## src/rtl/dm_access_unit_if.sv

```systemverilog
// Pipeline-side and data-memory-side signals of the load/store access unit.
// The unit uses the slave modport; the driver of ops and memory data uses master.
interface dm_access_unit_if;
  logic [2:0]  is_load;
  logic [1:0]  is_store;
  logic [31:0] addr;
  logic [31:0] store_data;
  logic [31:0] dm_do;
  logic        dm_ceb;
  logic [3:0]  dm_web;
  logic [13:0] dm_addr;
  logic [31:0] dm_di;
  logic        stall;
  logic [31:0] load_data;
  logic        load_valid;
  logic        misalign_err;

  modport master (
    output is_load, is_store, addr, store_data, dm_do,
    input  dm_ceb, dm_web, dm_addr, dm_di, stall, load_data, load_valid, misalign_err
  );

  modport slave (
    input  is_load, is_store, addr, store_data, dm_do,
    output dm_ceb, dm_web, dm_addr, dm_di, stall, load_data, load_valid, misalign_err
  );
endinterface

```

## src/rtl/dm_access_unit.sv

```systemverilog
// Single-outstanding load/store unit: captures an op, drives the data memory
// for one store cycle or MEM_LAT load cycles, then reports in a one-cycle RESP.
module dm_access_unit #(
  parameter int MEM_LAT = 1
) (
  input logic            clk,
  input logic            rst,
  dm_access_unit_if.slave bus
);
  typedef enum logic [1:0] {IDLE, ACCESS, RESP} state_t;

  localparam logic [2:0] LAST = 3'(MEM_LAT - 1);

  state_t      state, state_nxt;
  logic [2:0]  ld_q;
  logic [1:0]  st_q;
  logic [31:0] addr_q, di_q, load_data_q;
  logic        mis_q;
  logic [2:0]  cnt;

  logic        op, mis_in;
  logic [31:0] di_in, ext;
  logic [3:0]  web_st;
  logic [7:0]  byte_sel;
  logic [15:0] half_sel;

  logic        stall, ceb, load_valid, misalign_err;
  logic [3:0]  web;

  assign op = (bus.is_load != 3'd0) || (bus.is_store != 2'd0);

  // A present store always wins, so the load's alignment is irrelevant then.
  always_comb begin
    mis_in = 1'b0;
    if (bus.is_store != 2'd0) begin
      case (bus.is_store)
        2'b01:   mis_in = bus.addr[1:0] != 2'b00;
        2'b10:   mis_in = bus.addr[0];
        default: mis_in = 1'b0;
      endcase
    end else begin
      case (bus.is_load)
        3'b011:        mis_in = bus.addr[1:0] != 2'b00;
        3'b010, 3'b100: mis_in = bus.addr[0];
        default:       mis_in = 1'b0;
      endcase
    end
  end

  always_comb begin
    case (bus.is_store)
      2'b10:   di_in = {2{bus.store_data[15:0]}};
      2'b11:   di_in = {4{bus.store_data[7:0]}};
      default: di_in = bus.store_data;
    endcase
  end

  always_comb begin
    case (st_q)
      2'b01:   web_st = 4'b0000;
      2'b10:   web_st = addr_q[1] ? 4'b0011 : 4'b1100;
      2'b11:   web_st = ~(4'b0001 << addr_q[1:0]);
      default: web_st = 4'b1111;
    endcase
  end

  always_comb begin
    byte_sel = 8'(bus.dm_do >> {addr_q[1:0], 3'b000});
    half_sel = addr_q[1] ? bus.dm_do[31:16] : bus.dm_do[15:0];
    case (ld_q)
      3'b001:  ext = {{24{byte_sel[7]}}, byte_sel};
      3'b010:  ext = {{16{half_sel[15]}}, half_sel};
      3'b100:  ext = {16'h0000, half_sel};
      3'b101:  ext = {24'h000000, byte_sel};
      default: ext = bus.dm_do;
    endcase
  end

  always_ff @(posedge clk or posedge rst) begin
    if (rst) state <= IDLE;
    else     state <= state_nxt;
  end

  always_comb begin
    state_nxt    = state;
    stall        = 1'b0;
    ceb          = 1'b1;
    web          = 4'hF;
    load_valid   = 1'b0;
    misalign_err = 1'b0;
    case (state)
      IDLE: begin
        stall = op;
        if (op) state_nxt = mis_in ? RESP : ACCESS;
      end
      ACCESS: begin
        stall = 1'b1;
        ceb   = 1'b0;
        if (st_q != 2'd0) begin
          web       = web_st;
          state_nxt = RESP;
        end else if (cnt == LAST) begin
          state_nxt = RESP;
        end
      end
      RESP: begin
        load_valid   = (ld_q != 3'd0) && !mis_q;
        misalign_err = mis_q;
        state_nxt    = IDLE;
      end
      default: state_nxt = IDLE;
    endcase
  end

  always_ff @(posedge clk or posedge rst) begin
    if (rst) begin
      ld_q        <= 3'd0;
      st_q        <= 2'd0;
      addr_q      <= 32'd0;
      di_q        <= 32'd0;
      mis_q       <= 1'b0;
      cnt         <= 3'd0;
      load_data_q <= 32'd0;
    end else begin
      case (state)
        IDLE: if (op) begin
          st_q   <= bus.is_store;
          ld_q   <= (bus.is_store != 2'd0) ? 3'd0 : bus.is_load;
          addr_q <= bus.addr;
          di_q   <= di_in;
          mis_q  <= mis_in;
          cnt    <= 3'd0;
          if (mis_in) load_data_q <= 32'd0;
        end
        ACCESS: if (st_q == 2'd0) begin
          if (cnt == LAST) load_data_q <= ext;
          else             cnt <= cnt + 3'd1;
        end
        default: ;
      endcase
    end
  end

  assign bus.stall        = stall;
  assign bus.dm_ceb       = ceb;
  assign bus.dm_web       = web;
  assign bus.dm_addr      = addr_q[15:2];
  assign bus.dm_di        = di_q;
  assign bus.load_data    = load_data_q;
  assign bus.load_valid   = load_valid;
  assign bus.misalign_err = misalign_err;
endmodule

```

## src/flat_wrapper.sv

```systemverilog
// flat-port wrapper written by rule: the top's interface ports become plain ports
module dm_access_unit_flat 
#(
  parameter int MEM_LAT = 1
)
  (clk, rst, bus_is_load, bus_is_store, bus_addr, bus_store_data, bus_dm_do, bus_dm_ceb, bus_dm_web, bus_dm_addr, bus_dm_di, bus_stall, bus_load_data, bus_load_valid, bus_misalign_err);
  dm_access_unit_if bus_i ();
  input logic clk;
  input logic rst;
  input wire logic [$bits(bus_i.is_load)-1:0] bus_is_load;
  input wire logic [$bits(bus_i.is_store)-1:0] bus_is_store;
  input wire logic [$bits(bus_i.addr)-1:0] bus_addr;
  input wire logic [$bits(bus_i.store_data)-1:0] bus_store_data;
  input wire logic [$bits(bus_i.dm_do)-1:0] bus_dm_do;
  output wire logic [$bits(bus_i.dm_ceb)-1:0] bus_dm_ceb;
  output wire logic [$bits(bus_i.dm_web)-1:0] bus_dm_web;
  output wire logic [$bits(bus_i.dm_addr)-1:0] bus_dm_addr;
  output wire logic [$bits(bus_i.dm_di)-1:0] bus_dm_di;
  output wire logic [$bits(bus_i.stall)-1:0] bus_stall;
  output wire logic [$bits(bus_i.load_data)-1:0] bus_load_data;
  output wire logic [$bits(bus_i.load_valid)-1:0] bus_load_valid;
  output wire logic [$bits(bus_i.misalign_err)-1:0] bus_misalign_err;
  assign bus_i.is_load = bus_is_load;
  assign bus_i.is_store = bus_is_store;
  assign bus_i.addr = bus_addr;
  assign bus_i.store_data = bus_store_data;
  assign bus_i.dm_do = bus_dm_do;
  assign bus_dm_ceb = bus_i.dm_ceb;
  assign bus_dm_web = bus_i.dm_web;
  assign bus_dm_addr = bus_i.dm_addr;
  assign bus_dm_di = bus_i.dm_di;
  assign bus_stall = bus_i.stall;
  assign bus_load_data = bus_i.load_data;
  assign bus_load_valid = bus_i.load_valid;
  assign bus_misalign_err = bus_i.misalign_err;
  dm_access_unit #(.MEM_LAT(MEM_LAT)) u_core (.clk(clk), .rst(rst), .bus(bus_i));
endmodule
```

## config.mk

```make
export PLATFORM = ihp-sg13g2
export DESIGN_NAME = dm_access_unit_flat
export DESIGN_NICKNAME = d
export VERILOG_FILES = /design/src/rtl/dm_access_unit_if.sv /design/src/rtl/dm_access_unit.sv /design/src/flat_wrapper.sv
export SDC_FILE = /design/constraint.sdc
export NUM_CORES = 1
export LEC_CHECK = 0
export BUFFER_PORTS_ARGS = -buffer_cell sg13g2_buf_2
export CORE_MARGIN = 25
export CORE_UTILIZATION = 29
export DETAILED_ROUTE_END_ITERATION = 6
export MAX_ROUTING_LAYER = Metal4
export PLACE_DENSITY = 0.47
export SLEW_MARGIN = 20
export SYNTH_ARGS = -nofsm -noshare
export SYNTH_HDL_FRONTEND = slang
export SYNTH_SLANG_ARGS = --single-unit
```

## constraint.sdc

```tcl
create_clock -name clk -period 3.4 [get_ports clk]
set_clock_uncertainty 0.2 [all_clocks]
set_input_delay 0.34 -clock clk [delete_from_list [all_inputs] [get_ports clk]]
set_output_delay 0.34 -clock clk [all_outputs]
set_load 0.005 [all_outputs]
```

## ihp-sg13g2_excerpts/config.mk

```make
# From ihp-sg13g2/config.mk (excerpt)
# The design's config.mk overrides what is set with ?=.
export DONT_USE_CELLS += \
sg13g2_lgcp_1 \
sg13g2_sighold \
sg13g2_slgcp_1 \
sg13g2_dfrbp_2
export IO_PLACER_V ?= Metal2
export IO_PLACER_H ?= Metal3
export MIN_ROUTING_LAYER    ?= Metal2
export MAX_ROUTING_LAYER    ?= Metal5
```

## ihp-sg13g2_excerpts/tech.lef

```lef
# From ihp-sg13g2/lef/sg13g2_tech.lef (excerpt)
LAYER Metal2
  TYPE ROUTING ;
  DIRECTION VERTICAL ;
  PITCH 0.48 ;
  WIDTH 0.20 ;
END Metal2
LAYER Metal3
  TYPE ROUTING ;
  DIRECTION HORIZONTAL ;
  PITCH 0.42 ;
  WIDTH 0.20 ;
END Metal3
LAYER Metal4
  TYPE ROUTING ;
  DIRECTION VERTICAL ;
  PITCH 0.48 ;
  WIDTH 0.20 ;
END Metal4
LAYER Metal5
  TYPE ROUTING ;
  DIRECTION HORIZONTAL ;
  PITCH 0.42 ;
  WIDTH 0.20 ;
END Metal5
# From ihp-sg13g2/lef/sg13g2_stdcell.lef (excerpt)
SITE CoreSite
  CLASS CORE ;
  SIZE 0.48 BY 3.78 ;
END CoreSite
```

## ihp-sg13g2_excerpts/setRC.tcl

```tcl
# From ihp-sg13g2/setRC.tcl (excerpt)
# kohm/um and pF/um, for estimates until the routed wires are extracted.
set_layer_rc -layer Metal2 -resistance 2.53519E-03 -capacitance 1.69121E-04
set_layer_rc -layer Metal3 -resistance 1.54329E-03 -capacitance 1.82832E-04
set_layer_rc -layer Metal4 -resistance 6.31424E-04 -capacitance 1.66454E-04
set_layer_rc -layer Metal5 -resistance 6.84051E-04 -capacitance 8.57431E-05
set_wire_rc -signal -resistance 2.07259E-03 -capacitance 1.73072E-04
set_wire_rc -clock -resistance 2.48603E-03 -capacitance 1.44812E-04
```

## ihp-sg13g2_excerpts/cells.lib

```liberty
/* Excerpt of the cell library that the flow read, with its values unchanged. It holds, for a
   selection of cell families, the type with the most instances after synthesis (run 1). It also
   covers part of the worst setup path after layout (run 1). Some of that path's arcs have their
   delay table, with only the index points near the path's slews and loads. The other tables are
   samples, cut to their first index points. Other cells, attributes and tables are omitted. */
/* ihp-sg13g2/lib/sg13g2_stdcell_typ_1p20V_25C.lib */
library (sg13g2_stdcell_typ_1p20V_25C) {
  delay_model : table_lookup;
  capacitive_load_unit (1,pf);
  leakage_power_unit : "1pW";
  time_unit : "1ns";
  voltage_unit : "1V";
  input_threshold_pct_fall : 50;
  input_threshold_pct_rise : 50;
  nom_temperature : 25;
  nom_voltage : 1.2;
  output_threshold_pct_fall : 50;
  output_threshold_pct_rise : 50;
  slew_lower_threshold_pct_fall : 20;
  slew_lower_threshold_pct_rise : 20;
  slew_upper_threshold_pct_fall : 80;
  slew_upper_threshold_pct_rise : 80;
  operating_conditions (sg13g2_stdcell_typ_1p20V_25C) {
    process : 1;
    temperature : 25;
    voltage : 1.2;
  }
  power_lut_template (POWER_7x7ds1) {
    variable_1 : input_transition_time;
    variable_2 : total_output_net_capacitance;
  }
  lu_table_template (TIMING_DELAY_7x7ds1) {
    variable_1 : input_net_transition;
    variable_2 : total_output_net_capacitance;
  }
  power_lut_template (passive_POWER_7x1ds1) {
    variable_1 : input_transition_time;
  }
  cell (sg13g2_and4_1) {
    area : 14.5152;
    pin (X) {
      direction : "output";
      function : "(A*B*C*D)";
      timing () {
        related_pin : "D";
        timing_sense : positive_unate;
        timing_type : combinational;
        cell_fall (TIMING_DELAY_7x7ds1) {
          index_1 ("0.0186, 0.0966, 0.174");
          index_2 ("0.001, 0.0234");
          values ( \
            "0.0755129, 0.13527", \
            "0.115428, 0.175677", \
            "0.143619, 0.205319" \
          );
        }
      }
    }
    pin (A) {
      direction : "input";
      capacitance : 0.00236977;
      rise_capacitance : 0.0023564;
      fall_capacitance : 0.00238314;
    }
    pin (B) {
      direction : "input";
      capacitance : 0.00249579;
      rise_capacitance : 0.00253026;
      fall_capacitance : 0.00246131;
    }
    pin (C) {
      direction : "input";
      capacitance : 0.00249119;
      rise_capacitance : 0.00253497;
      fall_capacitance : 0.00244741;
    }
    pin (D) {
      direction : "input";
      capacitance : 0.00249915;
      rise_capacitance : 0.00255237;
      fall_capacitance : 0.00244592;
    }
  }
  cell (sg13g2_buf_1) {
    area : 7.2576;
    pin (X) {
      direction : "output";
      function : "A";
      timing () {
        related_pin : "A";
        timing_sense : positive_unate;
        timing_type : combinational;
        cell_rise (TIMING_DELAY_7x7ds1) {
          index_1 ("0.0186, 0.0966, 0.174");
          index_2 ("0.0234, 0.039, 0.0648");
          values ( \
            "0.115315, 0.158891, 0.230819", \
            "0.149228, 0.192875, 0.26469", \
            "0.170779, 0.214343, 0.286279" \
          );
        }
      }
    }
    pin (A) {
      direction : "input";
      capacitance : 0.00226339;
      rise_capacitance : 0.00229273;
      fall_capacitance : 0.00223405;
    }
  }
  cell (sg13g2_buf_2) {
    area : 9.072;
    pin (X) {
      direction : "output";
      function : "A";
      timing () {
        related_pin : "A";
        timing_sense : positive_unate;
        timing_type : combinational;
        cell_rise (TIMING_DELAY_7x7ds1) {
          index_1 ("0.0186, 0.0966");
          index_2 ("0.001, 0.0468");
          values ( \
            "0.0560683, 0.126202", \
            "0.0935084, 0.164723" \
          );
        }
      }
    }
    pin (A) {
      direction : "input";
      capacitance : 0.00261926;
      rise_capacitance : 0.002663;
      fall_capacitance : 0.00257552;
    }
  }
  cell (sg13g2_dfrbpq_1) {
    area : 48.9888;
    cell_leakage_power : 510.516;
    pin (Q) {
      direction : "output";
      function : "IQ";
    }
    pin (CLK) {
      direction : "input";
      capacitance : 0.00276968;
      rise_capacitance : 0.00296935;
      fall_capacitance : 0.00253673;
      internal_power () {
        rise_power (passive_POWER_7x1ds1) {
          index_1 ("0.0186, 0.0966");
          values ( \
            "0.0110468, 0.0106605" \
          );
        }
      }
    }
    pin (D) {
      direction : "input";
      capacitance : 0.00141962;
      rise_capacitance : 0.00140953;
      fall_capacitance : 0.00142972;
    }
    pin (RESET_B) {
      direction : "input";
      capacitance : 0.00508666;
      rise_capacitance : 0.00509659;
      fall_capacitance : 0.00507838;
    }
    ff (IQ,IQN) {
      clear : "RESET_B'";
      clocked_on : "CLK";
      next_state : "D";
    }
  }
  cell (sg13g2_mux2_1) {
    area : 18.144;
    cell_leakage_power : 246.339;
    pin (X) {
      direction : "output";
      function : "(!S*A0)+(S*A1)";
      internal_power () {
        related_pin : "S";
        rise_power (POWER_7x7ds1) {
          index_1 ("0.0186, 0.0966, 0.174");
          index_2 ("0.001, 0.0234");
          values ( \
            "0.00907677, 0.00945737", \
            "0.00898543, 0.00934673", \
            "0.00895423, 0.00924473" \
          );
        }
      }
    }
    pin (A0) {
      direction : "input";
      capacitance : 0.00278055;
      rise_capacitance : 0.00282301;
      fall_capacitance : 0.00273808;
    }
    pin (A1) {
      direction : "input";
      capacitance : 0.00288461;
      rise_capacitance : 0.0029269;
      fall_capacitance : 0.00284232;
    }
    pin (S) {
      direction : "input";
      capacitance : 0.00505031;
      rise_capacitance : 0.00509659;
      fall_capacitance : 0.00500403;
    }
  }
  cell (sg13g2_nand2_1) {
    area : 7.2576;
    cell_leakage_power : 81.2456;
    pin (Y) {
      direction : "output";
      function : "!(A*B)";
      timing () {
        related_pin : "A";
        timing_sense : negative_unate;
        timing_type : combinational;
        cell_fall (TIMING_DELAY_7x7ds1) {
          index_1 ("0.0966, 0.174");
          index_2 ("0.001, 0.0234, 0.039, 0.0648");
          values ( \
            "0.0529312, 0.165599, 0.230177, 0.335584", \
            "0.0657727, 0.201198, 0.27019, 0.377409" \
          );
        }
      }
    }
    pin (A) {
      direction : "input";
      capacitance : 0.00288593;
      rise_capacitance : 0.00292764;
      fall_capacitance : 0.00284422;
    }
    pin (B) {
      direction : "input";
      capacitance : 0.00297812;
      rise_capacitance : 0.00309603;
      fall_capacitance : 0.0028602;
    }
  }
  cell (sg13g2_nor2_1) {
    area : 7.2576;
    pin (Y) {
      direction : "output";
      function : "!(A+B)";
      timing () {
        related_pin : "A";
        timing_sense : negative_unate;
        timing_type : combinational;
        cell_fall (TIMING_DELAY_7x7ds1) {
          index_1 ("0.0966, 0.174");
          index_2 ("0.001, 0.0234");
          values ( \
            "0.0514367, 0.123247", \
            "0.0665129, 0.158645" \
          );
        }
      }
    }
    pin (A) {
      direction : "input";
      capacitance : 0.00304068;
      rise_capacitance : 0.00301218;
      fall_capacitance : 0.00306918;
    }
    pin (B) {
      direction : "input";
      capacitance : 0.00291906;
      rise_capacitance : 0.00299277;
      fall_capacitance : 0.00284534;
    }
  }
  cell (sg13g2_o21ai_1) {
    area : 9.072;
    cell_leakage_power : 126.64;
    pin (Y) {
      direction : "output";
      function : "!((A1+A2)*B1)";
      timing () {
        related_pin : "A2";
        timing_sense : negative_unate;
        timing_type : combinational;
        cell_rise (TIMING_DELAY_7x7ds1) {
          index_1 ("0.0186, 0.0966, 0.174, 0.3294");
          index_2 ("0.001, 0.0234");
          values ( \
            "0.0584838, 0.216364", \
            "0.0878974, 0.251992", \
            "0.108542, 0.286795", \
            "0.138326, 0.351492" \
          );
        }
      }
    }
    pin (A1) {
      direction : "input";
      capacitance : 0.00337155;
      rise_capacitance : 0.00346418;
      fall_capacitance : 0.00327892;
    }
    pin (A2) {
      direction : "input";
      capacitance : 0.0033406;
      rise_capacitance : 0.00352754;
      fall_capacitance : 0.00315366;
    }
    pin (B1) {
      direction : "input";
      capacitance : 0.00320963;
      rise_capacitance : 0.00329962;
      fall_capacitance : 0.00311964;
    }
  }
}
```

Cells and area after synthesis (run 1), for the excerpt's cell types

Instances and area:

| cell type        | count | area of all instances (um^2) |
|---|---|---|
| dfrbpq_1         | 91    | 4,458.0 |
| o21ai_1          | 87    | 789.3 |
| nand2_1          | 68    | 493.5 |
| mux2_1           | 44    | 798.3 |
| buf_1            | 32    | 232.2 |
| nor2_1           | 28    | 203.2 |
| buf_2            | 19    | 172.4 |
| and4_1           | 1     | 14.5 |
| other types (24) | 196   | 1,946.4 |
| total            | 566   | 9,107.8 |

Cell delays on the worst setup path of the routed design (run 1)

With extracted wires. A load is pins plus wire; the timer also models wire resistance, so a delay can differ from the table's value at that load.

Path type: input-to-reg
Arrival at the input port: 0.3400 ns

Arcs:

| cell type | pins    | edges        | wire delay to the input (ns) | input transition (ns) | fanout | load (pF) | arc delay (ns) | output arrival (ns) |
|---|---|---|---|---|---|---|---|---|
| buf_2     | A -> X  | rise -> rise | 0.0000                       | 0.0001                | 2      | 0.0156    | 0.0693         | 0.4094 |
| buf_1     | A -> X  | rise -> rise | 0.0003                       | 0.0413                | 8      | 0.0353    | 0.1580         | 0.5677 |
| buf_1     | A -> X  | rise -> rise | 0.0000                       | 0.1492                | 8      | 0.0401    | 0.2101         | 0.7778 |
| nor2_1    | A -> Y  | rise -> fall | 0.0004                       | 0.1690                | 1      | 0.0031    | 0.0742         | 0.8524 |
| and4_1    | D -> X  | fall -> fall | 0.0000                       | 0.0477                | 2      | 0.0078    | 0.1085         | 0.9609 |
| o21ai_1   | A2 -> Y | fall -> rise | 0.0001                       | 0.0371                | 2      | 0.0103    | 0.1318         | 1.0928 |
| buf_1     | A -> X  | rise -> rise | 0.0002                       | 0.1345                | 8      | 0.0402    | 0.2061         | 1.2990 |
| nand2_1   | A -> Y  | rise -> fall | 0.0012                       | 0.1691                | 7      | 0.0371    | 0.2586         | 1.5588 |
| o21ai_1   | A2 -> Y | fall -> rise | 0.0011                       | 0.2299                | 1      | 0.0025    | 0.1318         | 1.6916 |

Arrival time: 1.6916 ns
Data required time: 3.3696 ns
Setup slack: 1.6780 ns

==> results of run 1 <==
[layout by cell type, fill, tap and decap left out]
cell type,n
a21o_1,28
a21oi_1,30
a21oi_2,1
a22oi_1,13
and2_1,6
and3_1,1
and3_2,1
and4_1,1
buf_1,53
buf_16,16
buf_2,173
buf_8,1
dfrbpq_1,91
dlygate4sd3_1,7
inv_1,36
inv_2,1
mux2_1,44
nand2_1,68
nand2b_1,18
nand2b_2,1
nand3_1,15
nand3b_1,4
nand4_1,7
nor2_1,28
nor2b_1,16
nor3_1,3
nor3_2,1
nor4_1,3
o21ai_1,87
or2_1,6
or3_1,2
xor2_1,1
[metrics by stage]
stage               hold WS, ns  worst slack, ns   util
finish                   0.0332             1.68  0.371
global route            0.00147             1.50  0.371
CTS                     0.00159             1.68  0.369
detailed placement       0.0775             1.35  0.342
global placement         0.0733             1.39  0.342
floorplan                0.0701             1.08      -
[state kept, by name, indices dropped and copies added (netlist names)]
| register | count |
|---|---|
| u_core.addr_q | 16 |
| u_core.bus.dm_di | 32 |
| u_core.bus.load_data | 32 |
| u_core.cnt | 3 |
| u_core.ld_q | 3 |
| u_core.mis_q | 1 |
| u_core.st_q | 2 |
| u_core.state | 2 |
[critical path: stages]
cell,delay [ns]
buf_2,0.07
buf_1,0.16
buf_1,0.21
nor2_1,0.07
and4_1,0.11
o21ai_1,0.13
buf_1,0.21
nand2_1,0.26
o21ai_1,0.13
[metal layers]
| metal | wire length, microns | up-vias | GRT usage |
|---|---|---|---|
| Metal3 | 11500 | 56 | 0.108 |
| Metal1 | - | 2365 | - |
| Metal2 | 12500 | 2088 | 0.150 |
| Metal4 | 296 | 0 | 0 |
| Metal5 | 0 | - | - |
[cells by family after synthesis]
group                     after synthesis
buffers and inverters                  90
AOI/OAI and AO/OA                     159
and+or+nand+nor                       181
xor gates and xnor gates                1
muxes                                  44
DFF                                    91
[final cells by class]
type	instances	area, sq um
fill	2002	19300
sequential	91	4460
multi-input combinational	385	3920
timing repair buffer	233	2070
clock buffer	17	749
inverter	32	176
clock inverter	5	27.2
[final timing paths]
path,startpoint,end,slack (ns),cells after the start
worst max-delay path,bus_is_store[1],u_core.bus.load_data[2],1.68,9
worst min-delay path,bus_addr[11],u_core.addr_q[11],0.03,2
worst max register to register,u_core.addr_q[1],u_core.bus.load_data[14],1.68,7
worst min register to register,u_core.bus.dm_di[25],u_core.bus.dm_di[25],0.08,2
max in group asynchronous,rst,u_core.bus.dm_di[29],2.02,5
min in group asynchronous,rst,u_core.addr_q[6],0.17,2
[power breakdown]
group	total, mW	internal, mW	switching [mW]
Combinational	1.42	0.711	0.708
Sequential	2.30	2.12	0.181
Clock	1.05	0.709	0.339
Total	4.77	3.54	1.23
==> impl_metrics.yaml, run 1 <==
outcome:
  status: "finished, violations left"
  violations: "max-fanout violations"
layout:
  syn_to_final_growth_pct: 25.1
  diodes: 0
  final-instance-count-excl-fill: 763
  fin_area_sq_mm: 0.0114
  nNetsFinal: 863
  drive_above_1_share: 0.256
job:
  drv_cap: 0
worst_hold_path:
  hp-class: "primary input to register"
synth:
  synth_top_area_frac: 0.489
  synthMuxAreaShare: 0.0877
  synth-main-ff-cell: "dfrbpq_1"
  ys_warn_count: 1
  syn_inst: 566
  yosysUniqueCellTypes: 32
  ys_seq_elements: 91
  avgSynthCellArea_sq_um: 16.1
  yosys.area.top_type: "dfrbpq_1"
  synth-xor-area-share: 0.00159
  ys_top_cells_by_count: "91 x dfrbpq_1, 87 x o21ai_1, 68 x nand2_1"
  seq_area_frac_synth: 0.489
  ys_top_cells_by_area: "dfrbpq_1 49%, mux2_1 8.8%, o21ai_1 8.7%, nand2_1 5.4%, a21o_1 3.9%"
  syn_area_sq_mm: 0.00911
  synth_compound_area_frac: 0.173
  synth_most_common_cell: "dfrbpq_1"
  synth_comb_area_leader: "compound AO/OA/AOI/OAI gates"
  syn-num-nets: 669
  yosys.area_share.simple: 0.168
routing:
  ant_nets: 0
  routed_wl_microns: 24300
  drc: 0
  vias_per_cell: 5.91
  vias: 4509
  dr.first_iter.drc_count: 274
  wl_per_cell_microns: 31.9
  drt_pass1_iterations: 4
worst_setup_path:
  worstSetupEndpointType: "register"
  critical_path.startpoint_type: "primary input"
  arrival_ns: 1.69
  setup.worst_path.class: "primary input to register"
  worstPathRequired_ns: 3.37
  crit_fanout: 8
placement:
  hpwl_microns: 20200
  place_congestion: 0.708
  place_area_sq_mm: 0.0105
  numPortBuffers: 172
  dp_cells: 734
sta:
  slew_headroom: 0.828
  tns_ns: 0
  period_minus_slack_ns: 1.72
  hold_viol: 0
  tightest_slew_ns: 0.431
  fmax_mhz: 581
  finalCritPeriodShare: 0.506
  slew_viol_final: 0
  setup_viol: 0
  grt_setup_unrepaired: "false"
  drv_fanout: 1
floorplanning:
  core_area_sq_mm: 0.0307
  die_w_microns: 227
  die_area_sq_mm: 0.0516
  start_util: 0.297
  die_h_microns: 227
  nWellTaps: 0
  std_cell_rows: 46
  ios: 189
pwr:
  p_per_area_mw_per_mm2: 419
  power.total_mw: 4.77
  ir_worst_vdd_mv: 4.47
  power_leakage_nw: 1270
global_routing:
  grt_pass1_vias: 4895
  grt_max_degree: 17
  grt_pass1_wl_microns: 36200
  grt_overflow: 0
  grtUsageTotal: 0.0879
  antenna_found_initial: 0
cts:
  clk_latency_ns: 0.31
  htree_num_levels: 4
  clk_pin_slew_ns: 0.03
  cts_tree: "built"
  cts_buffers: 17
  cts_resized: 0
  clockBufferDepth: 2
  cts_sinks: 91
  cts-root-buf: "buf_8"
  cts_hold_buf: 3
  post-cts-setup-buffers: 0
No activity file was read; power rests on OpenSTA's default activity.
==> run 2: changes to the inputs <==
clock period = 1.7 ns   (was 3.4 ns; I/O delays follow)
==> impl_metrics.yaml, run 2 (same netlist as run 1, synthesis figures left out) <==
cts:
  cts-root-buf: "buf_8"
  clockBufferDepth: 2
  cts_sinks: 91
  cts_tree: "built"
  clk_pin_slew_ns: 0.03
  clk_latency_ns: 0.31
  post-cts-setup-buffers: 0
  cts_buffers: 17
  htree_num_levels: 4
floorplanning:
  std_cell_rows: 46
  start_util: 0.297
  die_area_sq_mm: 0.0516
  die_w_microns: 227
  nWellTaps: 0
  die_h_microns: 227
  core_area_sq_mm: 0.0307
  ios: 189
placement:
  place_area_sq_mm: 0.0106
  numPortBuffers: 172
  place_congestion: 0.724
  hpwl_microns: 20300
sta:
  tightest_slew_ns: 0.399
  hold_viol: 0
  fmax_mhz: 635
  setup_viol: 0
  slew_headroom: 0.841
  finalCritPeriodShare: 0.926
  period_minus_slack_ns: 1.57
  tns_ns: 0
  drv_fanout: 1
  slew_viol_final: 0
  grt_setup_unrepaired: "false"
worst_setup_path:
  setup.worst_path.class: "primary input to register"
  critical_path.startpoint_type: "primary input"
  crit_slowest_cell: "dlygate4sd3_1"
  arrival_ns: 1.54
  slowest_delay_ns: 0.37
  r2r_setup_slack_ns: 0.18
  crit_chain: "dlygate4sd3_1 > buf_2 > nor4_1 > a21o_1 > buf_8 > buf_2 > buf_1 > nand2_1 > o21ai_1"
  crit_fanout: 7
  worstSetupEndpointType: "register"
  path_common_cell: "buf_2"
  worstPathRequired_ns: 1.66
layout:
  drive_above_1_share: 0.240
  nNetsFinal: 958
  final_common_cell: "buf_2"
  final_cell_mix: "180 x buf_2, 91 x dfrbpq_1, 89 x dlygate4sd3_1"
  diodes: 0
  syn_to_final_growth_pct: 41.5
  fin_area_sq_mm: 0.0129
routing:
  vias: 4918
  dr.first_iter.drc_count: 292
  routed_wl_microns: 25600
  ant_nets: 0
  vias_per_cell: 5.73
  wl_per_cell_microns: 29.9
  drt_pass1_iterations: 4
  drc: 0
global_routing:
  grt_overflow: 0
  grt_pass1_wl_microns: 38200
  antenna_found_initial: 0
  grt_pass1_vias: 5299
  grtUsageTotal: 0.0918
  grt_max_degree: 17
outcome:
  status: "finished, violations left"
  violations: "max-fanout violations"
job:
  drv_cap: 0
pwr:
  ir_worst_vdd_mv: 10.0
  power_leakage_nw: 1220
  p_per_area_mw_per_mm2: 760
  power.total_mw: 9.80
worst_hold_path:
  hp-class: "primary input to register"
[run 2: layer usage]
layer / vias up / routed length [microns] / track usage / part of all wire
Metal4: 0 / 500 / 0.00238 / 0.020
Metal1: 2557 / - / - / -
Metal3: 80 / 11800 / 0.109 / 0.46
Metal5: - / 0 / - / 0
Metal2: 2281 / 13300 / 0.159 / 0.52
[run 2: area by class of cell]
class	instances	area [sq um]
clock inverter	5	27.2
multi-input combinational	385	3920
fill	1877	17800
timing repair buffer	328	3550
clock buffer	17	749
sequential	91	4460
inverter	32	178
[run 2: path summary, 6_finish.rpt]
path,startpoint,endpoint,depth (start not counted)
max,bus_is_load[0],u_core.bus.dm_di[27],9
min,bus_is_store[1],u_core.st_q[1],3
max reg2reg,u_core.addr_q[1],u_core.bus.load_data[1],8
min reg2reg,u_core.bus.dm_di[22],u_core.bus.dm_di[22],2
max in group asynchronous,rst,u_core.bus.load_data[9],5
min in group asynchronous,rst,u_core.bus.dm_di[1],3
[run 2: worst max-delay path, delay by kind of cell]
family,cells,cell delay [ns]
AND/OR/NAND/NOR,2,0.27
AO/OA/AOI/OAI,2,0.25
buffers and inverters,5,0.85
[run 2: where the power goes]
part | total [mW] | switching, mW | internal (mW)
Sequential | 4.62 | 0.375 | 4.24
Clock | 2.10 | 0.686 | 1.42
Combinational | 3.07 | 1.46 | 1.61
Total | 9.80 | 2.52 | 7.27
[run 2: repair_timing]
| action | 4_1_cts | 5_1_grt |
|---|---|---|
| hold buffers | 89 | 0 |
| resized for setup | 0 | 2 |
| setup endpoints to repair | 0 | 8 |
| endpoints found under the hold margin | 83 | 0 |
[run 2: through the flow]
stage	cells	utilization	worst slack [ns]	hold slack, ns
floorplan	566	-	0.311	0.0701
global placement	747	0.347	0.176	0.0752
detailed placement	747	0.347	0.146	0.0768
CTS	858	0.419	0.124	0.0449
global route	858	0.419	0.00635	0.0474
finish	858	0.419	0.125	0.0525
==> run 3: changes to the inputs <==
ABC_AREA = 1   (was not set)
PLACE_DENSITY = 0.48   (was 0.47)
SKIP_LAST_GASP = 1   (was not set)
==> impl_metrics.yaml, run 3 <==
sta:
  fmax_mhz: 622
  tightest_slew_ns: 0.282
  final.setup.worst_slack_ns: 0.0921
  period_minus_slack_ns: 1.61
  hold_viol: 0
  hold_ws_ns: 0.0834
  grt_setup_unrepaired: "false"
  setup_viol: 0
  finalCritPeriodShare: 0.946
  slew_headroom: 0.888
  slew_viol_final: 0
  tns_ns: 0
  drv_fanout: 1
placement:
  numPortBuffers: 172
  place_congestion: 0.740
  hpwl_microns: 19800
  place_area_sq_mm: 0.0104
  dp_worst_setup_slack_ns: 0.231
routing:
  metal2Wirelength_microns: 11800
  route.metal4.wl_microns: 167
  vias: 4641
  wl_per_cell_microns: 28.0
  dr.first_iter.drc_count: 221
  ant_nets: 0
  drt_pass1_iterations: 4
  vias_per_cell: 5.33
  routed_wl_microns: 24300
  drc: 0
  wl_metal3_microns: 12400
synth:
  synth_most_common_cell: "nand2_1"
  ys_seq_elements: 91
  ys_top_cells_by_area: "dfrbpq_1 50%, nand2_1 13%, a21oi_1 5.1%, nand2_2 4.6%, mux2_1 4.5%"
  synth_top_area_frac: 0.498
  syn_inst: 572
  synth-main-ff-cell: "dfrbpq_1"
  syn-num-nets: 675
  ys_top_cells_by_count: "165 x nand2_1, 91 x dfrbpq_1, 50 x a21oi_1"
  yosysUniqueCellTypes: 25
  avgSynthCellArea_sq_um: 15.6
  syn_area_sq_mm: 0.00895
  seq_area_frac_synth: 0.498
  ys_warn_count: 1
  yosys.area.top_type: "dfrbpq_1"
global_routing:
  antenna_found_initial: 0
  grt_max_degree: 17
  grtUsageTotal: 0.0877
  grt_pass1_vias: 5080
  grt_overflow: 0
  grt_pass1_wl_microns: 35800
floorplanning:
  core_area_sq_mm: 0.0305
  die_w_microns: 226
  std_cell_rows: 46
  start_util: 0.294
  nWellTaps: 0
  die_h_microns: 226
  die_area_sq_mm: 0.0509
  ios: 189
cts:
  cts_buffers: 17
  clk_latency_ns: 0.30
  clk_pin_slew_ns: 0.03
  cts_tree: "built"
  htree_num_levels: 4
  cts-root-buf: "buf_8"
  cts_sinks: 91
  clockBufferDepth: 2
layout:
  final_cell_mix: "177 x buf_2, 165 x nand2_1, 91 x dfrbpq_1"
  drive_above_1_share: 0.300
  diodes: 0
  fin_area_sq_mm: 0.0127
  syn_to_final_growth_pct: 41.4
  nNetsFinal: 970
  final_common_cell: "buf_2"
worst_setup_path:
  setup.worst_path.class: "primary input to register"
  r2r_cells: 8
  arrival_ns: 1.58
  critical_path.startpoint_type: "primary input"
  worstPathRequired_ns: 1.68
  r2r_setup_slack_ns: 0.25
  r2r_start: "u_core.addr_q[1]"
  r2r_end: "u_core.bus.load_data[2]"
  crit_fanout: 8
  worstSetupEndpointType: "register"
worst_hold_path:
  worstHoldStart: "u_core.bus.load_data[31]"
  hp-class: "register to register"
  whs_endpoint: "u_core.bus.load_data[31]"
  hold_depth: 2
outcome:
  status: "finished, violations left"
  violations: "max-fanout violations"
job:
  drv_cap: 0
pwr:
  ir_worst_vdd_mv: 14.9
  p_per_area_mw_per_mm2: 764
  power_leakage_nw: 1210
==> run 3: report_power, final <==
group          switching [mW]  internal, mW
registers               0.350          4.19
clock network           0.685          1.42
logic                    1.58          1.45
==> run 3: final cells by class <==
| class | instances | area (sq um) |
|---|---|---|
| inverters | 25 | 158 |
| multi-input cells | 414 | 3780 |
| repair buffers | 318 | 3480 |
| fillers | 1900 | 17800 |
| clock inverters | 5 | 27.2 |
| flip-flops and latches | 91 | 4460 |
| clock buffers | 17 | 749 |
==> run 3: cells by family after synthesis <==
logic type / synth area share
muxes: 0.0446
AOI/OAI and AO/OA: 0.113
buffers and inverters: 0.0799
DFF: 0.498
and+or+nand+nor: 0.264
==> run 3: layer usage <==
layer | part of all wire | vias to the layer above | track usage
Metal5 | 0 | - | -
Metal4 | 0.0069 | 0 | 0
Metal3 | 0.51 | 36 | 0.114
Metal2 | 0.48 | 2096 | 0.141
Metal1 | - | 2509 | -
==> run 3: worst max path at each step <==
stage,startpoint,endpoint,slack [ns],cells after the start
after detailed placement,bus_is_store[1],u_core.bus.load_data[5],0.23,10
after CTS,bus_is_store[1],u_core.bus.dm_di[25],0.05,7
after global placement,bus_is_store[1],u_core.bus.load_data[16],0.23,10
final,bus_is_store[1],u_core.bus.dm_di[25],0.09,9
after floorplan,rst,u_core.addr_q[0],0.33,1
after global routing,bus_is_store[1],u_core.bus.load_data[20],0.007,11
==> run 3: critical path, stage by stage <==
cell and delay, ns:
dlygate4sd3_1 0.38, buf_2 0.11, inv_2 0.10, buf_1 0.18
nand2_1 0.09, nand2_1 0.05, a21oi_1 0.04, dlygate4sd3_1 0.40
a21oi_1 0.07
==> run 3: stage by stage <==
stage | std cells | utilization | power (mW)
after floorplan | 572 | - | 6.35
after global placement | 760 | 0.343 | 7.48
after detailed placement | 760 | 0.343 | 7.51
after CTS | 870 | 0.415 | 9.79
after global routing | 870 | 0.415 | 10.2
final | 870 | 0.415 | 9.66
==> run 3: timing repair <==
action,in CTS,in global routing
hold buffers,88,0
hold endpoints to repair,89,0
setup buffers,0,0
endpoints found under the setup margin,0,7
resized for setup,0,1
